## config.mk

```make
export PLATFORM = ihp-sg13g2
export DESIGN_NAME = trdemu_trap_flat
export DESIGN_NICKNAME = d
export VERILOG_FILES = /design/src/rtl/trdemu_pkg.sv /design/src/rtl/trdemu_trap_if.sv /design/src/rtl/trdemu_fifo.sv /design/src/rtl/trdemu_trap.sv /design/src/flat_wrapper.sv
export SDC_FILE = /design/constraint.sdc
export NUM_CORES = 1
export LEC_CHECK = 0
export BUFFER_PORTS_ARGS = -buffer_cell sg13g2_buf_4
export CORE_MARGIN = 20
export CORE_UTILIZATION = 63
export DETAILED_ROUTE_END_ITERATION = 16
export PLACE_DENSITY_LB_ADDON = 0.15
export SYNTH_ARGS = -nofsm -noshare
export SYNTH_HDL_FRONTEND = slang
export SYNTH_SLANG_ARGS = --single-unit
export TNS_END_PERCENT = 100
```

## constraint.sdc

```tcl
create_clock -name fclk -period 3.6 [get_ports fclk]
set_clock_uncertainty 0.15 [all_clocks]
set_input_delay 0.54 -clock fclk [delete_from_list [all_inputs] [get_ports fclk]]
set_output_delay 0.54 -clock fclk [all_outputs]
set_load 0.05 [all_outputs]
```

## src/rtl/trdemu_pkg.sv

```systemverilog
// Shared definitions for the TR-DOS/VG93 trap capture block.
// Latency: n/a (types and constants only).
// Backpressure: n/a.
//
// Holds the NMI sequencer state encoding, the capture-entry field widths and
// the #BE port number that the z80 glue decodes into clr_nmi.
// Optional: TRDEMU_TRAP_TSTAMP_EN adds an 8-bit timestamp field to each entry.
package trdemu_pkg;

   typedef enum logic [1:0] {
      IDLE     = 2'd0,
      REQ      = 2'd1,
      WAIT_NMI = 2'd2,
      SERVICE  = 2'd3
   } trap_st_t;

   localparam int A_W  = 2;
   localparam int D_W  = 8;
   localparam int TS_W = 8;

   // out (#BE),a from the handler is decoded upstream into clr_nmi.
   localparam logic [7:0] CLR_NMI_PORT = 8'hBE;

   typedef struct packed {
      logic [A_W-1:0]  a;
      logic            wr;
      logic [D_W-1:0]  d;
`ifdef TRDEMU_TRAP_TSTAMP_EN
      logic [TS_W-1:0] ts;
`endif
   } cap_ent_t;

endpackage

```

## src/rtl/trdemu_trap_if.sv

```systemverilog
// Trap/capture signal bundle between the z80 glue, the NMI logic and trdemu_trap.
// Latency: n/a (wires only).
// Backpressure: none; pop is the only flow control (handler-driven).
//
// master: trap source / handler side (drives trap_*, in_nmi, clr_nmi, pop).
// slave : trdemu_trap (drives nmi_req and the cap_* head view).
// Optional: TRDEMU_TRAP_TSTAMP_EN adds cap_ts.
interface trdemu_trap_if
   import trdemu_pkg::*;
#(
   parameter int DEPTH = 4
);
   logic                   trap_stb;
   logic [A_W-1:0]         trap_a;
   logic                   trap_wr;
   logic [D_W-1:0]         trap_d;
   logic                   in_nmi;
   logic                   clr_nmi;
   logic                   pop;
   logic                   nmi_req;
   logic                   cap_valid;
   logic [A_W-1:0]         cap_a;
   logic                   cap_wr;
   logic [D_W-1:0]         cap_d;
   logic [$clog2(DEPTH):0] cap_level;
   logic                   cap_ovf;
`ifdef TRDEMU_TRAP_TSTAMP_EN
   logic [TS_W-1:0]        cap_ts;
`endif

   modport master (
      output trap_stb, trap_a, trap_wr, trap_d, in_nmi, clr_nmi, pop,
`ifdef TRDEMU_TRAP_TSTAMP_EN
      input  cap_ts,
`endif
      input  nmi_req, cap_valid, cap_a, cap_wr, cap_d, cap_level, cap_ovf
   );

   modport slave (
      input  trap_stb, trap_a, trap_wr, trap_d, in_nmi, clr_nmi, pop,
`ifdef TRDEMU_TRAP_TSTAMP_EN
      output cap_ts,
`endif
      output nmi_req, cap_valid, cap_a, cap_wr, cap_d, cap_level, cap_ovf
   );

endinterface

```

## src/rtl/trdemu_fifo.sv

```systemverilog
// Small synchronous FIFO with level count, used to hold trapped VG accesses.
// Latency: a push is visible on head_dat/level the cycle after it is accepted.
// Backpressure: none upstream; a push while full (and not popping) is dropped and flagged on drop.
//
// Ports: fclk, rst_n; push/push_dat write side; pop read side (ignored when empty);
// head_dat (zero while empty), level, empty, drop (one-cycle overrun indication).
module trdemu_fifo #(
   parameter int DEPTH = 4,
   parameter int W     = 11
) (
   input  logic                   fclk,
   input  logic                   rst_n,
   input  logic                   push,
   input  logic [W-1:0]           push_dat,
   input  logic                   pop,
   output logic [W-1:0]           head_dat,
   output logic [$clog2(DEPTH):0] level,
   output logic                   empty,
   output logic                   drop
);
   localparam int AW = $clog2(DEPTH);
   localparam int LW = AW + 1;

   logic [W-1:0]  mem [DEPTH];
   logic [AW-1:0] wr_ptr;
   logic [AW-1:0] rd_ptr;
   logic          full;
   logic          pop_ok;
   logic          push_ok;

   assign empty   = (level == '0);
   assign full    = (level == LW'(DEPTH));
   assign pop_ok  = pop && !empty;
   // A pop in the same cycle frees a slot, so a push at full is still taken.
   assign push_ok = push && (!full || pop_ok);
   assign drop    = push && full && !pop_ok;

   always_ff @(posedge fclk) begin
      if (push_ok)
         mem[wr_ptr] <= push_dat;
   end

   // DEPTH is a power of two, so the pointers wrap by plain overflow.
   always_ff @(posedge fclk or negedge rst_n) begin
      if (!rst_n) begin
         wr_ptr <= '0;
         rd_ptr <= '0;
         level  <= '0;
      end else begin
         if (push_ok)
            wr_ptr <= wr_ptr + AW'(1);
         if (pop_ok)
            rd_ptr <= rd_ptr + AW'(1);
         if (push_ok && !pop_ok)
            level <= level + LW'(1);
         else if (pop_ok && !push_ok)
            level <= level - LW'(1);
      end
   end

   // Storage is not reset; masking keeps the head view at zero while empty.
   assign head_dat = empty ? '0 : mem[rd_ptr];

endmodule

```

## src/rtl/trdemu_trap.sv

```systemverilog
// Captures trapped VG93 port accesses into a FIFO and sequences the NMI that enters the emulator handler.
// Latency: captured entry visible on cap_* one cycle after trap_stb; nmi_req rises one cycle later.
// Backpressure: none on traps; overrun drops the entry and sets sticky cap_ovf (cleared by clr_nmi).
//
// Ports: fclk, rst_n (async, active low); bus = trdemu_trap_if.slave
//   (trap_stb/trap_a/trap_wr/trap_d in, in_nmi/clr_nmi/pop in, nmi_req and cap_* out).
// Optional: TRDEMU_TRAP_TSTAMP_EN stores an fclk/256 tick count per entry, shown on cap_ts.
module trdemu_trap
   import trdemu_pkg::*;
#(
   parameter int DEPTH   = 4,
   parameter int NMI_LEN = 8,
   parameter int TMO     = 255
) (
   input logic          fclk,
   input logic          rst_n,
   trdemu_trap_if.slave bus
);
   localparam int CNT_MAX = (TMO > NMI_LEN - 1) ? TMO : NMI_LEN - 1;
   localparam int CW      = (CNT_MAX < 1) ? 1 : $clog2(CNT_MAX + 1);

   cap_ent_t      ent_in;
   cap_ent_t      ent_head;
   logic          fifo_empty;
   logic          fifo_drop;
   logic          cap_valid;
   trap_st_t      state, state_nxt;
   logic [CW-1:0] cnt, cnt_nxt;
   logic          nmi_req_q;
   logic          ovf_q;

`ifdef TRDEMU_TRAP_TSTAMP_EN
   logic [7:0] pre_cnt;
   logic [7:0] ts_cnt;

   always_ff @(posedge fclk or negedge rst_n) begin
      if (!rst_n) begin
         pre_cnt <= '0;
         ts_cnt  <= '0;
      end else begin
         pre_cnt <= pre_cnt + 8'd1;
         if (pre_cnt == 8'hFF)
            ts_cnt <= ts_cnt + 8'd1;
      end
   end
`endif

   always_comb begin
      ent_in    = '0;
      ent_in.a  = bus.trap_a;
      ent_in.wr = bus.trap_wr;
      ent_in.d  = bus.trap_d;
`ifdef TRDEMU_TRAP_TSTAMP_EN
      ent_in.ts = ts_cnt;
`endif
   end

   trdemu_fifo #(
      .DEPTH (DEPTH),
      .W     ($bits(cap_ent_t))
   ) u_fifo (
      .fclk     (fclk),
      .rst_n    (rst_n),
      .push     (bus.trap_stb),
      .push_dat (ent_in),
      .pop      (bus.pop),
      .head_dat (ent_head),
      .level    (bus.cap_level),
      .empty    (fifo_empty),
      .drop     (fifo_drop)
   );

   assign cap_valid     = !fifo_empty;
   assign bus.cap_valid = cap_valid;
   assign bus.cap_a     = ent_head.a;
   assign bus.cap_wr    = ent_head.wr;
   assign bus.cap_d     = ent_head.d;
`ifdef TRDEMU_TRAP_TSTAMP_EN
   assign bus.cap_ts    = ent_head.ts;
`endif

   // Sticky overrun: a drop in the same cycle as clr_nmi keeps the flag set.
   always_ff @(posedge fclk or negedge rst_n) begin
      if (!rst_n)
         ovf_q <= 1'b0;
      else if (fifo_drop)
         ovf_q <= 1'b1;
      else if (bus.clr_nmi)
         ovf_q <= 1'b0;
   end
   assign bus.cap_ovf = ovf_q;

   always_ff @(posedge fclk or negedge rst_n) begin
      if (!rst_n) begin
         state     <= IDLE;
         cnt       <= '0;
         nmi_req_q <= 1'b0;
      end else begin
         state     <= state_nxt;
         cnt       <= cnt_nxt;
         nmi_req_q <= (state_nxt == REQ);
      end
   end
   assign bus.nmi_req = nmi_req_q;

   // cnt counts down the current REQ pulse or WAIT_NMI timeout; the expiring
   // cycle is the one where cnt is already zero.
   always_comb begin
      state_nxt = state;
      cnt_nxt   = cnt;
      unique case (state)
         IDLE: begin
            if (cap_valid && !bus.in_nmi) begin
               state_nxt = REQ;
               cnt_nxt   = CW'(NMI_LEN - 1);
            end
         end
         REQ: begin
            if (bus.in_nmi) begin
               state_nxt = SERVICE;
            end else if (cnt == '0) begin
               state_nxt = WAIT_NMI;
               cnt_nxt   = CW'(TMO);
            end else begin
               cnt_nxt = cnt - CW'(1);
            end
         end
         WAIT_NMI: begin
            if (bus.in_nmi) begin
               state_nxt = SERVICE;
            end else if (cnt == '0) begin
               state_nxt = REQ;
               cnt_nxt   = CW'(NMI_LEN - 1);
            end else begin
               cnt_nxt = cnt - CW'(1);
            end
         end
         SERVICE: begin
            if (bus.clr_nmi && bus.in_nmi)
               state_nxt = IDLE;
         end
         default: state_nxt = IDLE;
      endcase
   end

endmodule

```

## src/flat_wrapper.sv

```systemverilog
// flat-port wrapper written by rule: the top's interface ports become plain ports
module trdemu_trap_flat import trdemu_pkg::*;
#(
   parameter int DEPTH   = 4,
   parameter int NMI_LEN = 8,
   parameter int TMO     = 255
)
  (fclk, rst_n, bus_trap_stb, bus_trap_a, bus_trap_wr, bus_trap_d, bus_in_nmi, bus_clr_nmi, bus_pop, bus_nmi_req, bus_cap_valid, bus_cap_a, bus_cap_wr, bus_cap_d, bus_cap_level, bus_cap_ovf);
  trdemu_trap_if #(.DEPTH(DEPTH)) bus_i ();
  input logic fclk;
  input logic rst_n;
  input wire logic [$bits(bus_i.trap_stb)-1:0] bus_trap_stb;
  input wire logic [$bits(bus_i.trap_a)-1:0] bus_trap_a;
  input wire logic [$bits(bus_i.trap_wr)-1:0] bus_trap_wr;
  input wire logic [$bits(bus_i.trap_d)-1:0] bus_trap_d;
  input wire logic [$bits(bus_i.in_nmi)-1:0] bus_in_nmi;
  input wire logic [$bits(bus_i.clr_nmi)-1:0] bus_clr_nmi;
  input wire logic [$bits(bus_i.pop)-1:0] bus_pop;
  output wire logic [$bits(bus_i.nmi_req)-1:0] bus_nmi_req;
  output wire logic [$bits(bus_i.cap_valid)-1:0] bus_cap_valid;
  output wire logic [$bits(bus_i.cap_a)-1:0] bus_cap_a;
  output wire logic [$bits(bus_i.cap_wr)-1:0] bus_cap_wr;
  output wire logic [$bits(bus_i.cap_d)-1:0] bus_cap_d;
  output wire logic [$bits(bus_i.cap_level)-1:0] bus_cap_level;
  output wire logic [$bits(bus_i.cap_ovf)-1:0] bus_cap_ovf;
  assign bus_i.trap_stb = bus_trap_stb;
  assign bus_i.trap_a = bus_trap_a;
  assign bus_i.trap_wr = bus_trap_wr;
  assign bus_i.trap_d = bus_trap_d;
  assign bus_i.in_nmi = bus_in_nmi;
  assign bus_i.clr_nmi = bus_clr_nmi;
  assign bus_i.pop = bus_pop;
  assign bus_nmi_req = bus_i.nmi_req;
  assign bus_cap_valid = bus_i.cap_valid;
  assign bus_cap_a = bus_i.cap_a;
  assign bus_cap_wr = bus_i.cap_wr;
  assign bus_cap_d = bus_i.cap_d;
  assign bus_cap_level = bus_i.cap_level;
  assign bus_cap_ovf = bus_i.cap_ovf;
  trdemu_trap #(.DEPTH(DEPTH), .NMI_LEN(NMI_LEN), .TMO(TMO)) u_core (.fclk(fclk), .rst_n(rst_n), .bus(bus_i));
endmodule
```

; ---- Word level (Yosys, flattened, before mapping)
; Memory sizes are Yosys's and may differ from the RTL's.
; Cells that the tools add are included.
[totals]
ff_bits = 19
mem_bits_rw = 44
out_inout_bits = 17
elab_cells = 62
memories = 1
[op_classes]
n_addsub = 5
n_eq_ne = 8
muxes = 20
n_reduce_logical = 21
[mem_list]
columns = name, words, width, rd, rd_ports_with_merged_regs, wr, line
row1 = u_core.u_fifo.mem, 4, 11, 1, 0, 1, trdemu_fifo.sv:24  ; logic [W-1:0] mem [DEPTH];
[op_table]
columns = operator, count
row1 = $mux 8, 5
row2 = $pmux 8 s3, 1
row3 = $mux 2, 6
row4 = $mux 11, 1
row5 = $logic_and 1x1->1, 8
row6 = $logic_not 8->1, 1
row7 = $pmux 2 s4, 1
row8 = $sub 8x1->8 const B, 1
row9 = $mux 3, 2
row10 = $logic_not 1->1, 5
row11 = $add 2x1->2 const B, 2
row12 = $eq 2x1->1 const B, 2
row13 = $eq 2x2->1 const B, 2
row14 = $mux 1, 4
row15 = $ne 2x2->1 const B, 2
row16 = $reduce_and 4->1, 1
row17 = $reduce_bool 2->1, 2
row18 = $add 3x1->3 const B, 1
row19 = $eq 3x3->1 const B, 1
row20 = $logic_not 3->1, 1
row21 = $reduce_bool 3->1, 1
row22 = $sub 3x1->3 const B, 1
row23 = $logic_not 2->1, 1
row24 = $ne 2x1->1 const B, 1
row25 = $logic_or 1x1->1, 1

; ---- Depth between registers and ports, before layout
; Gate-level depths: netlist of the first run.
[logic_depth]
depth_word = 9
mapped_depth = 6
depth_no_buf = 5

; ---- Cells and area by module
; From an unflattened synthesis of the first run, not the netlist that was laid out.
[hier_totals]
hier_cells = 256
area_unflattened_um2 = 5784.3
[by_module_without_submodules]
columns = mod, instances, cells_per_inst, area_per_inst_um2
row1 = trdemu_fifo, 1, 171, 4436.2
row2 = trdemu_trap, 1, 85, 1348.1

; ---- Worst setup path after synthesis of the first run
; No wires, ideal clock.
[synth_path]
path_type = register to output
start = reg u_core.u_fifo.level[1]
end = out bus_cap_a[0]
arrival_ns = 1.196
required_ns = 2.910
path_slack_ns = 1.714
path_stages_with_launch = 6
path_buffers = 2
path_cell_list = dfrbpq_1 -> buf_4 -> nor3_2 -> inv_2 -> buf_1 -> and2_1
[synth_between]
elab_chain_len = 2
[synth_lines]
columns = item, line
row1 = from (decl), trdemu_fifo.sv:17  ; output logic [$clog2(DEPTH):0] level,
row2 = from (signal assigned), trdemu_fifo.sv:55  ; level <= level + LW'(1);
row3 = from (signal assigned), trdemu_fifo.sv:57  ; level <= level - LW'(1);
row4 = $logic_not 3->1, trdemu_fifo.sv:31  ; assign empty = (level == '0);
row5 = $mux 11, trdemu_fifo.sv:62  ; assign head_dat = empty ? '0 : mem[rd_ptr];
row6 = to (decl), flat_wrapper.sv:21  ; output wire logic [$bits(bus_i.cap_a)-1:0] bus_cap_a;
; No other way between the ends.

; ---- Final worst setup path of the first run
[layout_path]
start = reg u_core.u_fifo.rd_ptr[0]
end = out bus_cap_d[5]
[layout_between]
elab_chain_len = 2
[layout_lines]
columns = item, line
row1 = from (decl), trdemu_fifo.sv:26  ; logic [AW-1:0] rd_ptr;
row2 = from (signal assigned), trdemu_fifo.sv:53  ; rd_ptr <= rd_ptr + AW'(1);
row3 = $mem_v2 4x11, --
row4 = $mux 11, trdemu_fifo.sv:62
row5 = to (decl), flat_wrapper.sv:23  ; output wire logic [$bits(bus_i.cap_d)-1:0] bus_cap_d;
; No other way between the ends.

==> flow_summary.json, run 1 <==
{
  "outcome": "finished with violations",
  "violations": "max-fanout violations",
  "worstSetupEndpoint": "bus_cap_d[5]",
  "initial_core_util": 0.667,
  "portBuffers": 33,
  "critPathMaxFanout": 8,
  "via_per_inst": 6.02,
  "hp-class": "reg -> reg",
  "worst_slew_pin_slew_ns": 0.437,
  "worstSetupStartpoint": "u_core.u_fifo.rd_ptr[0]",
  "ys_seq_elements": 63,
  "cts_setup_buffers": 0,
  "cts_buffers": 17,
  "synth_top_area_frac": 0.536,
  "setup_violations": 0,
  "synth_comb_area_leader": "multiplexers",
  "fin_tns_setup_ns": 0,
  "r2r_end": "u_core.u_fifo.mem[2][9]",
  "detail-route-antenna-nets": 0,
  "globalRouteOverflowTotal": 0,
  "fp.dieH_um": 136,
  "wire_per_inst_um": 25.3,
  "clock-sinks": 63,
  "synth_warnings": 1,
  "use_metal2": 0.186,
  "fp.coreArea_um2": 8620,
  "row_count": 24,
  "die-area_um2": 18400,
  "cts_root_buf": "buf_4",
  "cp.required_ns": 2.91,
  "final_cell_area_um2": 6930,
  "setup.worst_path.start_class": "flop",
  "synth_cells": 265,
  "critPathArrivalTime_ns": 1.56,
  "synth_xor_area_frac": 0.0126,
  "cts_htree_levels": 4,
  "r2r_cells": 6,
  "grt_pass1_wl_um": 14800,
  "metal3_usage": 0.117,
  "antenna_cells": 0,
  "synthFlopType": "dfrbpq_1",
  "drv_fanout": 1,
  "r2r-start": "u_core.u_fifo.level[0]",
  "pin_count": 34,
  "slew_viol_final": 0,
  "endpoint_kind": "output pin",
  "hold_viol": 0,
  "synth-compound-area-share": 0.0681,
  "ys_types": 33,
  "fin_crit_ns": 2.25,
  "place_area_um2": 6530,
  "first_pass_iters": 4,
  "syn_area_um2": 5750,
  "leakage_nw": 160,
  "final_cell_mix": "dfrbpq_1 (63), mux2_1 (44), tiehi (44)",
  "p_per_area_nw_per_um2": 470,
  "drv_cap": 0,
  "total_power_mw": 3.26,
  "r2r_setup_slack_ns": 2.00,
  "vdd_ir_drop_max_uv": 3480,
  "antenna_found_initial": 0,
  "timing.fmax_mhz": 444,
  "grtUsagemetal4": 0.00417,
  "synthSimpleGateAreaFrac": 0.128,
  "area_growth_pct": 20.4,
  "routed_wl_um": 9190,
  "drive_gt1_frac": 0.163,
  "ctsResizeCount": 0,
  "num_vias": 2186,
  "grt.total_usage": 0.0746,
  "tritoncts": "done",
  "yosys-top-cells-area": "dfrbpq_1 (54%), mux2_1 (14%), mux4_1 (7.3%), o21ai_1 (2.8%), and2_1 (2.0%)",
  "clkSlewWorstSetupHoldPaths_ns": 0.03,
  "period_share": 0.626,
  "hpwlAfterDp_um": 6850,
  "final_common_cell": "dfrbpq_1",
  "crit_type": "reg -> out",
  "grt_max_degree": 17,
  "muxShareOfSynthArea": 0.219,
  "rsz0062_at_grt": "no",
  "syn_avg_cell_area_um2": 21.7,
  "taps": 0,
  "busiest_layer": "Metal2",
  "holdBufCountCts": 0,
  "drc": 0,
  "yosysSeqAreaShare": 0.536,
  "place_congestion": 0.479,
  "relSlewSlack": 0.826,
  "grt_pass1_vias": 2295,
  "die_x_um": 136,
  "first_iter_violations": 136,
  "synth_top_area_cell": "dfrbpq_1",
  "fin_nets": 381,
  "clock_latency_ns": 0.32,
  "clk_path_buf_depth": 2
}
[how the worst min path moves through the flow]
stage | startpoint | endpoint | slack, ns | cells after the start
floorplan | u_core.u_fifo.wr_ptr[1] | u_core.u_fifo.wr_ptr[1] | 0.14 | 1
global placement | u_core.bus.cap_ovf | u_core.bus.cap_ovf | 0.13 | 2
detailed placement | u_core.bus.cap_ovf | u_core.bus.cap_ovf | 0.14 | 2
CTS | u_core.bus.cap_ovf | u_core.bus.cap_ovf | 0.15 | 2
global route | u_core.bus.cap_ovf | u_core.bus.cap_ovf | 0.16 | 2
finish | u_core.bus.cap_ovf | u_core.bus.cap_ovf | 0.15 | 2
[cell families after synthesis]
| kind of cell | after synthesis |
|---|---|
| simple gates | 76 |
| flops | 63 |
| mux | 57 |
| compound gates | 39 |
| buf+inv | 24 |
| xor+xnor | 5 |
| other cells | 1 |
[worst max-delay path: stages, from the launching register on]
cell and delay, ns:
dfrbpq_1 0.31, buf_1 0.41, mux4_1 0.33, and2_1 0.09
buf_4 0.10
[Yosys cell counts, drive strengths merged (4+ instances only)]
| master | n |
|---|---|
| buf | 16 |
| and2 | 13 |
| mux2 | 46 |
| inv | 8 |
| nor3 | 7 |
| nand2 | 12 |
| o21ai | 18 |
| nand2b | 6 |
| nand3b | 6 |
| dfrbpq | 63 |
| a21oi | 13 |
| nand3 | 7 |
| nor2 | 12 |
| mux4 | 11 |
| a221oi | 4 |
| xnor2 | 4 |
[per-stage QoR]
step           instances  hold WS [ns]  utilization  setup WS [ns]
4_1_cts              363         0.147        0.804           1.34
5_1_grt              363         0.163        0.804           1.25
3_3_place_gp         345         0.133        0.758           1.71
6_report             363         0.145        0.804           1.35
2_1_floorplan        308         0.137            -           1.71
3_5_place_dp         345         0.136        0.758           1.70
[sequential cells by signal (all words and copies together), names as in the netlist]
register,cells
u_core.u_fifo.rd_ptr,2
u_core.u_fifo.level,3
u_core.bus.cap_ovf,1
u_core.state,2
u_core.u_fifo.mem,44
u_core.cnt,8
u_core.bus.nmi_req,1
u_core.u_fifo.wr_ptr,2
[routing by layer]
layer | wire length [um] | vias to the layer above | part of all wire
Metal1 | - | 1170 | -
Metal2 | 4790 | 956 | 0.52
Metal3 | 4040 | 60 | 0.44
Metal4 | 363 | 0 | 0.039
Metal5 | 0 | - | 0
[final cells by class]
| class | instances | area [um2] |
|---|---|---|
| Clock buffer | 17 | 392 |
| Multi-Input combinational cell | 177 | 2460 |
| Fill cell | 325 | 1690 |
| Inverter | 8 | 45.4 |
| Timing Repair Buffer | 53 | 624 |
| Tie cell | 44 | 319 |
| Sequential cell | 63 | 3090 |
| Clock inverter | 1 | 5.44 |
[power by group]
group,internal (mW),switching [mW]
Clock,0.335,0.186
Sequential,1.40,0.154
Combinational,0.601,0.587
Total,2.33,0.927
(Power assumes the default switching activity.)
==> inputs of run 2 (changes only) <==
CORE_UTILIZATION = 58   (was 63)
clock period = 2.15 ns   (was 3.6 ns; I/O delays follow)
==> run 2 against run 1 <==
  * Critical path depth stayed put
  * Register-to-register slack lost 1.4 ns
  * Routed wire length fell by 0.62%
  * Power is 68% higher
  * Core utilization decreased by 6.4 points
  * Largest cell class unchanged
  * Largest power group unchanged
  * Non-clock buffer count increased by 1
  * Critical path type unchanged
  * The run still ends with max-fanout violations unresolved
  * First-iteration DRC count shrank 3.7%
  * Final cell count increased by 0.28%
  * Via count increased by 1.3%
  * Die area grew 6.0%
==> flow_summary.json, run 2 (synthesized netlist as in run 1, its figures left out) <==
{
  "outcome": "finished with violations",
  "violations": "max-fanout violations",
  "num_vias": 2214,
  "drive_gt1_frac": 0.168,
  "die_x_um": 140,
  "fp.dieH_um": 140,
  "tritoncts": "done",
  "fp.coreArea_um2": 9390,
  "place_area_um2": 6540,
  "routed_wl_um": 9140,
  "row_count": 25,
  "vdd_ir_drop_max_uv": 4450,
  "cp.required_ns": 1.68,
  "fin_crit_ns": 1.93,
  "grt_max_degree": 17,
  "initial_core_util": 0.613,
  "clkSlewWorstSetupHoldPaths_ns": 0.03,
  "period_share": 0.897,
  "endpoint_kind": "output pin",
  "final_common_cell": "dfrbpq_1",
  "timing.fmax_mhz": 519,
  "relSlewSlack": 0.818,
  "globalRouteOverflowTotal": 0,
  "cts_buffers": 17,
  "setup_violations": 0,
  "hpwlAfterDp_um": 6850,
  "regArea_um2": 3090,
  "fin_nets": 382,
  "fin_ws_ns": 0.222,
  "r2r_setup_slack_ns": 0.64,
  "drv_fanout": 1,
  "hp-class": "in -> async",
  "largest_reg_flops": 44,
  "first_iter_violations": 131,
  "grt_pass1_vias": 2390,
  "taps": 0,
  "drc": 0,
  "first_pass_iters": 4,
  "top_regs": "u_core.u_fifo.mem (44), u_core.cnt (8), u_core.u_fifo.level (3)",
  "grt.total_usage": 0.0690,
  "portBuffers": 33,
  "crit_type": "reg -> out",
  "area_growth_pct": 20.8,
  "crit_slowest_cell": "dfrbpq_1",
  "antenna_cells": 0,
  "rsz0062_at_grt": "no",
  "final_cell_mix": "dfrbpq_1 (63), mux2_1 (44), tiehi (44)",
  "setup.worst_path.start_class": "flop",
  "slew_viol_final": 0,
  "via_per_inst": 6.08,
  "clk_path_buf_depth": 2,
  "critPathArrivalTime_ns": 1.46,
  "detail-route-antenna-nets": 0,
  "fin_tns_setup_ns": 0,
  "antenna_found_initial": 0,
  "hold_viol": 0,
  "pin_count": 34,
  "wire_per_inst_um": 25.1,
  "clock_latency_ns": 0.33,
  "pre_cts_ws_ns": 0.474,
  "ctsResizeCount": 0,
  "total_power_mw": 5.47,
  "slowest_delay_ns": 0.35,
  "drv_cap": 0,
  "cts_root_buf": "buf_4",
  "worst_slew_pin_slew_ns": 0.457,
  "final_cell_area_um2": 6950,
  "die-area_um2": 19500,
  "fillCellCount": 388,
  "place_congestion": 0.495,
  "path_cells": "buf_2, mux4_1, and2_1, buf_4",
  "multi_input_area_um2": 2460,
  "p_per_area_nw_per_um2": 788,
  "regMostFlops": "u_core.u_fifo.mem",
  "cts_htree_levels": 4,
  "clock-sinks": 63,
  "grt_pass1_wl_um": 14900,
  "leakage_nw": 205,
  "critPathMaxFanout": 7
}
-- run 2: changes by cell type in the layout (fill, tap and decap cells not counted) --
cell	previous run	this run
dlygate4sd3_1	0	1
buf_1	20	18
buf_2	0	2
-- run 2: worst paths after layout --
| check | from | to | cells after the start |
|---|---|---|---|
| setup reg to reg | u_core.u_fifo.level[1] | u_core.u_fifo.mem[2][6] | 5 |
| max in group asynchronous | rst_n | u_core.cnt[6] | 2 |
| setup / recovery | u_core.u_fifo.rd_ptr[0] | bus_cap_d[2] | 4 |
| hold reg to reg | u_core.bus.cap_ovf | u_core.bus.cap_ovf | 2 |
| min in group fclk | bus_in_nmi | u_core.cnt[0] | 2 |
| hold / removal | rst_n | u_core.u_fifo.level[1] | 1 |
-- run 2: metrics by stage --
| stage | utilization | hold WS (ns) | cells |
|---|---|---|---|
| floorplan | - | 0.137 | 308 |
| global placement | 0.696 | 0.133 | 345 |
| finish | 0.740 | 0.0369 | 364 |
| CTS | 0.738 | 0.0000134 | 363 |
| global route | 0.740 | 0.0160 | 364 |
| detailed placement | 0.696 | 0.135 | 345 |
-- run 2: area by class of cell --
class,instances,share of cell area
clock buffers,17,0.0564
clock inverters,1,0.000783
inverters,8,0.00653
multi-input cells,177,0.354
flip-flops and latches,63,0.444
tie cells,44,0.0460
repair buffers,54,0.0927
-- run 2: report_power, final --
group          switching [mW]  internal (mW)
registers               0.262           2.34
logic                   0.988           1.01
clock network           0.316          0.560
total                    1.57           3.91
-- run 2: critical path, delay by kind of cell, from the launching register on --
kind,cells,cell delay [ns]
and+or+nand+nor,1,0.09
buffers and inverters,2,0.39
DFF,1,0.35
muxes,1,0.29
-- run 2: metal layers --
metal | track usage | vias up | wire, um
Metal2 | 0.180 | 1016 | 5010
Metal1 | - | 1174 | -
Metal3 | 0.106 | 22 | 4000
Metal4 | 0 | 2 | 128
Metal5 | 0 | - | 2
-- run 2: what timing repair did --
item | 4_1_cts | 5_1_grt
setup buffers | 0 | 0
hold buffers | 0 | 1
hold endpoints to repair | 0 | 1
==> inputs of run 3 (changes only) <==
CORE_UTILIZATION = 50   (was 58)
CTS_CLUSTER_DIAMETER = 50   (was not set)
==> run 3 against run 2 <==
  * The run still ends with max-fanout violations unresolved
  * Critical path depth unchanged
  * Core utilization is 10 points lower
  * Combinational power about the same
  * Clock power is essentially flat
  * Final cell count grew 0.27%
  * Die area rose by 11%
  * Setup slack improved by 0.042 ns
==> flow_summary.json, run 3 (synthesized netlist as in run 1, its figures left out) <==
{
  "outcome": "finished with violations",
  "violations": "max-fanout violations",
  "swShare": 0.283,
  "setup.worst_path.start_class": "flop",
  "via_per_inst": 5.85,
  "hpwlAfterDp_um": 6680,
  "slowest_delay_ns": 0.34,
  "initial_core_util": 0.527,
  "cts_htree_levels": 4,
  "taps": 0,
  "routed_wl_um": 9080,
  "hold_viol": 0,
  "final_cell_mix": "dfrbpq_1 (63), mux2_1 (44), tiehi (44)",
  "place_congestion": 0.483,
  "row_count": 27,
  "num_vias": 2134,
  "path_cells": "buf_2, mux4_1, and2_1, buf_4",
  "antenna_cells": 0,
  "pwr-share-comb": 0.366,
  "min_to": "u_core.bus.cap_ovf",
  "path_buf_inv": 2,
  "setup_violations": 0,
  "pin_count": 34,
  "path_delay_family": "buffers and inverters",
  "drive_gt1_frac": 0.170,
  "largest_reg_flops": 44,
  "period_share": 0.877,
  "portBuffers": 33,
  "final_common_cell": "dfrbpq_1",
  "r2r_cells": 6,
  "rsz0062_at_grt": "no",
  "globalRouteOverflowTotal": 0,
  "regMostFlops": "u_core.u_fifo.mem",
  "leakage_nw": 293,
  "detail-route-antenna-nets": 0,
  "hold_ws_ns": 0.0291,
  "drv_cap": 0,
  "drv_fanout": 1,
  "fp.coreArea_um2": 10900,
  "total_power_mw": 5.45,
  "first_pass_iters": 4,
  "grt_pass1_vias": 2361,
  "p_int_mw": 3.91,
  "critPathArrivalTime_ns": 1.41,
  "crit_slowest_cell": "dfrbpq_1",
  "fin_util": 0.637,
  "place_area_um2": 6540,
  "die_x_um": 147,
  "p_sw_mw": 1.54,
  "clock-sinks": 63,
  "cts_buffers": 17,
  "clk_path_buf_depth": 2,
  "grt_max_degree": 17,
  "area_growth_pct": 20.9,
  "wl_metal2_um": 4860,
  "first_iter_violations": 108,
  "clkPwrFrac": 0.161,
  "top_regs": "u_core.u_fifo.mem (44), u_core.cnt (8), u_core.u_fifo.level (3)",
  "worst_slew_pin_slew_ns": 0.307,
  "metal3_wirelength_um": 4160,
  "fin_tns_setup_ns": 0,
  "hp-class": "in -> reg",
  "p_seq_frac": 0.473,
  "timing.fmax_mhz": 530,
  "r2r_end": "u_core.u_fifo.mem[3][8]",
  "endpoint_kind": "output pin",
  "vdd_ir_drop_max_uv": 9160,
  "fp.dieH_um": 147,
  "drc": 0,
  "fin_ws_ns": 0.264,
  "top_layer_used": "Metal4",
  "clock_latency_ns": 0.33,
  "whs_path_depth": 3,
  "critPathMaxFanout": 7,
  "antenna_found_initial": 0,
  "r2r-start": "u_core.u_fifo.level[0]",
  "final_cell_area_um2": 6960,
  "relSlewSlack": 0.878,
  "fin_crit_ns": 1.89,
  "grt.total_usage": 0.0610,
  "cts_root_buf": "buf_4",
  "wire_per_inst_um": 24.9,
  "dp.cells": 346,
  "final_cells": 365,
  "die-area_um2": 21700,
  "slew_viol_final": 0,
  "tritoncts": "done",
  "crit_type": "reg -> out",
  "pre_cts_ws_ns": 0.536,
  "metal4_length_um": 67,
  "grt_pass1_wl_um": 14800,
  "fin_nets": 383,
  "clkSlewWorstSetupHoldPaths_ns": 0.03,
  "cp.required_ns": 1.68,
  "hp-start": "bus_trap_stb",
  "r2r_setup_slack_ns": 0.56,
  "ctsResizeCount": 0,
  "p_per_area_nw_per_um2": 783
}
-- run 3: power by group through the flow --
stage                     clock, mW  combinational [mW]  sequential [mW]
after CTS                     0.895                2.03             2.59
after global placement            0                2.00             2.60
after floorplan                   0                1.49             2.55
after detailed placement          0                2.01             2.60
after global routing          0.935                2.15             2.63
final                         0.879                1.99             2.58
-- run 3: worst register-to-register path: cells and delay by family, from the launching register on --
kind            cells  stage delay, ns
compound gates      1            0.15
flops               1            0.19
buf+inv             2            0.46
simple gates        2            0.30
mux                 1            0.23
-- run 3: area by class of cell --
type                       count  area (um2)
clock buffer                  17         392
clock inverter                 1        5.44
fill                         545        3970
inverter                       8        45.4
multi-input combinational    177        2460
sequential                    63        3090
tie                           44         319
timing repair buffer          55         653
-- run 3: worst max path at each step --
stage	startpoint	endpoint	slack, ns	cells past startpoint
3_5_place_dp	bus_pop	u_core.u_fifo.mem[3][5]	0.54	6
6_report	u_core.u_fifo.rd_ptr[0]	bus_cap_d[1]	0.26	4
2_1_floorplan	u_core.u_fifo.level[1]	bus_cap_a[0]	0.48	5
4_1_cts	u_core.u_fifo.rd_ptr[0]	bus_cap_d[1]	0.24	4
3_3_place_gp	bus_pop	u_core.u_fifo.mem[3][5]	0.53	6
5_1_grt	u_core.u_fifo.rd_ptr[0]	bus_cap_d[2]	0.16	4
-- run 3: per-layer routing --
metal	global-route usage	up-vias
Metal5	0	-
Metal3	0.101	23
Metal1	-	1175
Metal2	0.149	936
Metal4	0	0
-- run 3: what timing repair did --
item,4_1_cts,5_1_grt
hold buffers,1,0
setup buffers,0,0
setup endpoints to repair,0,0
hold endpoints to repair,1,0
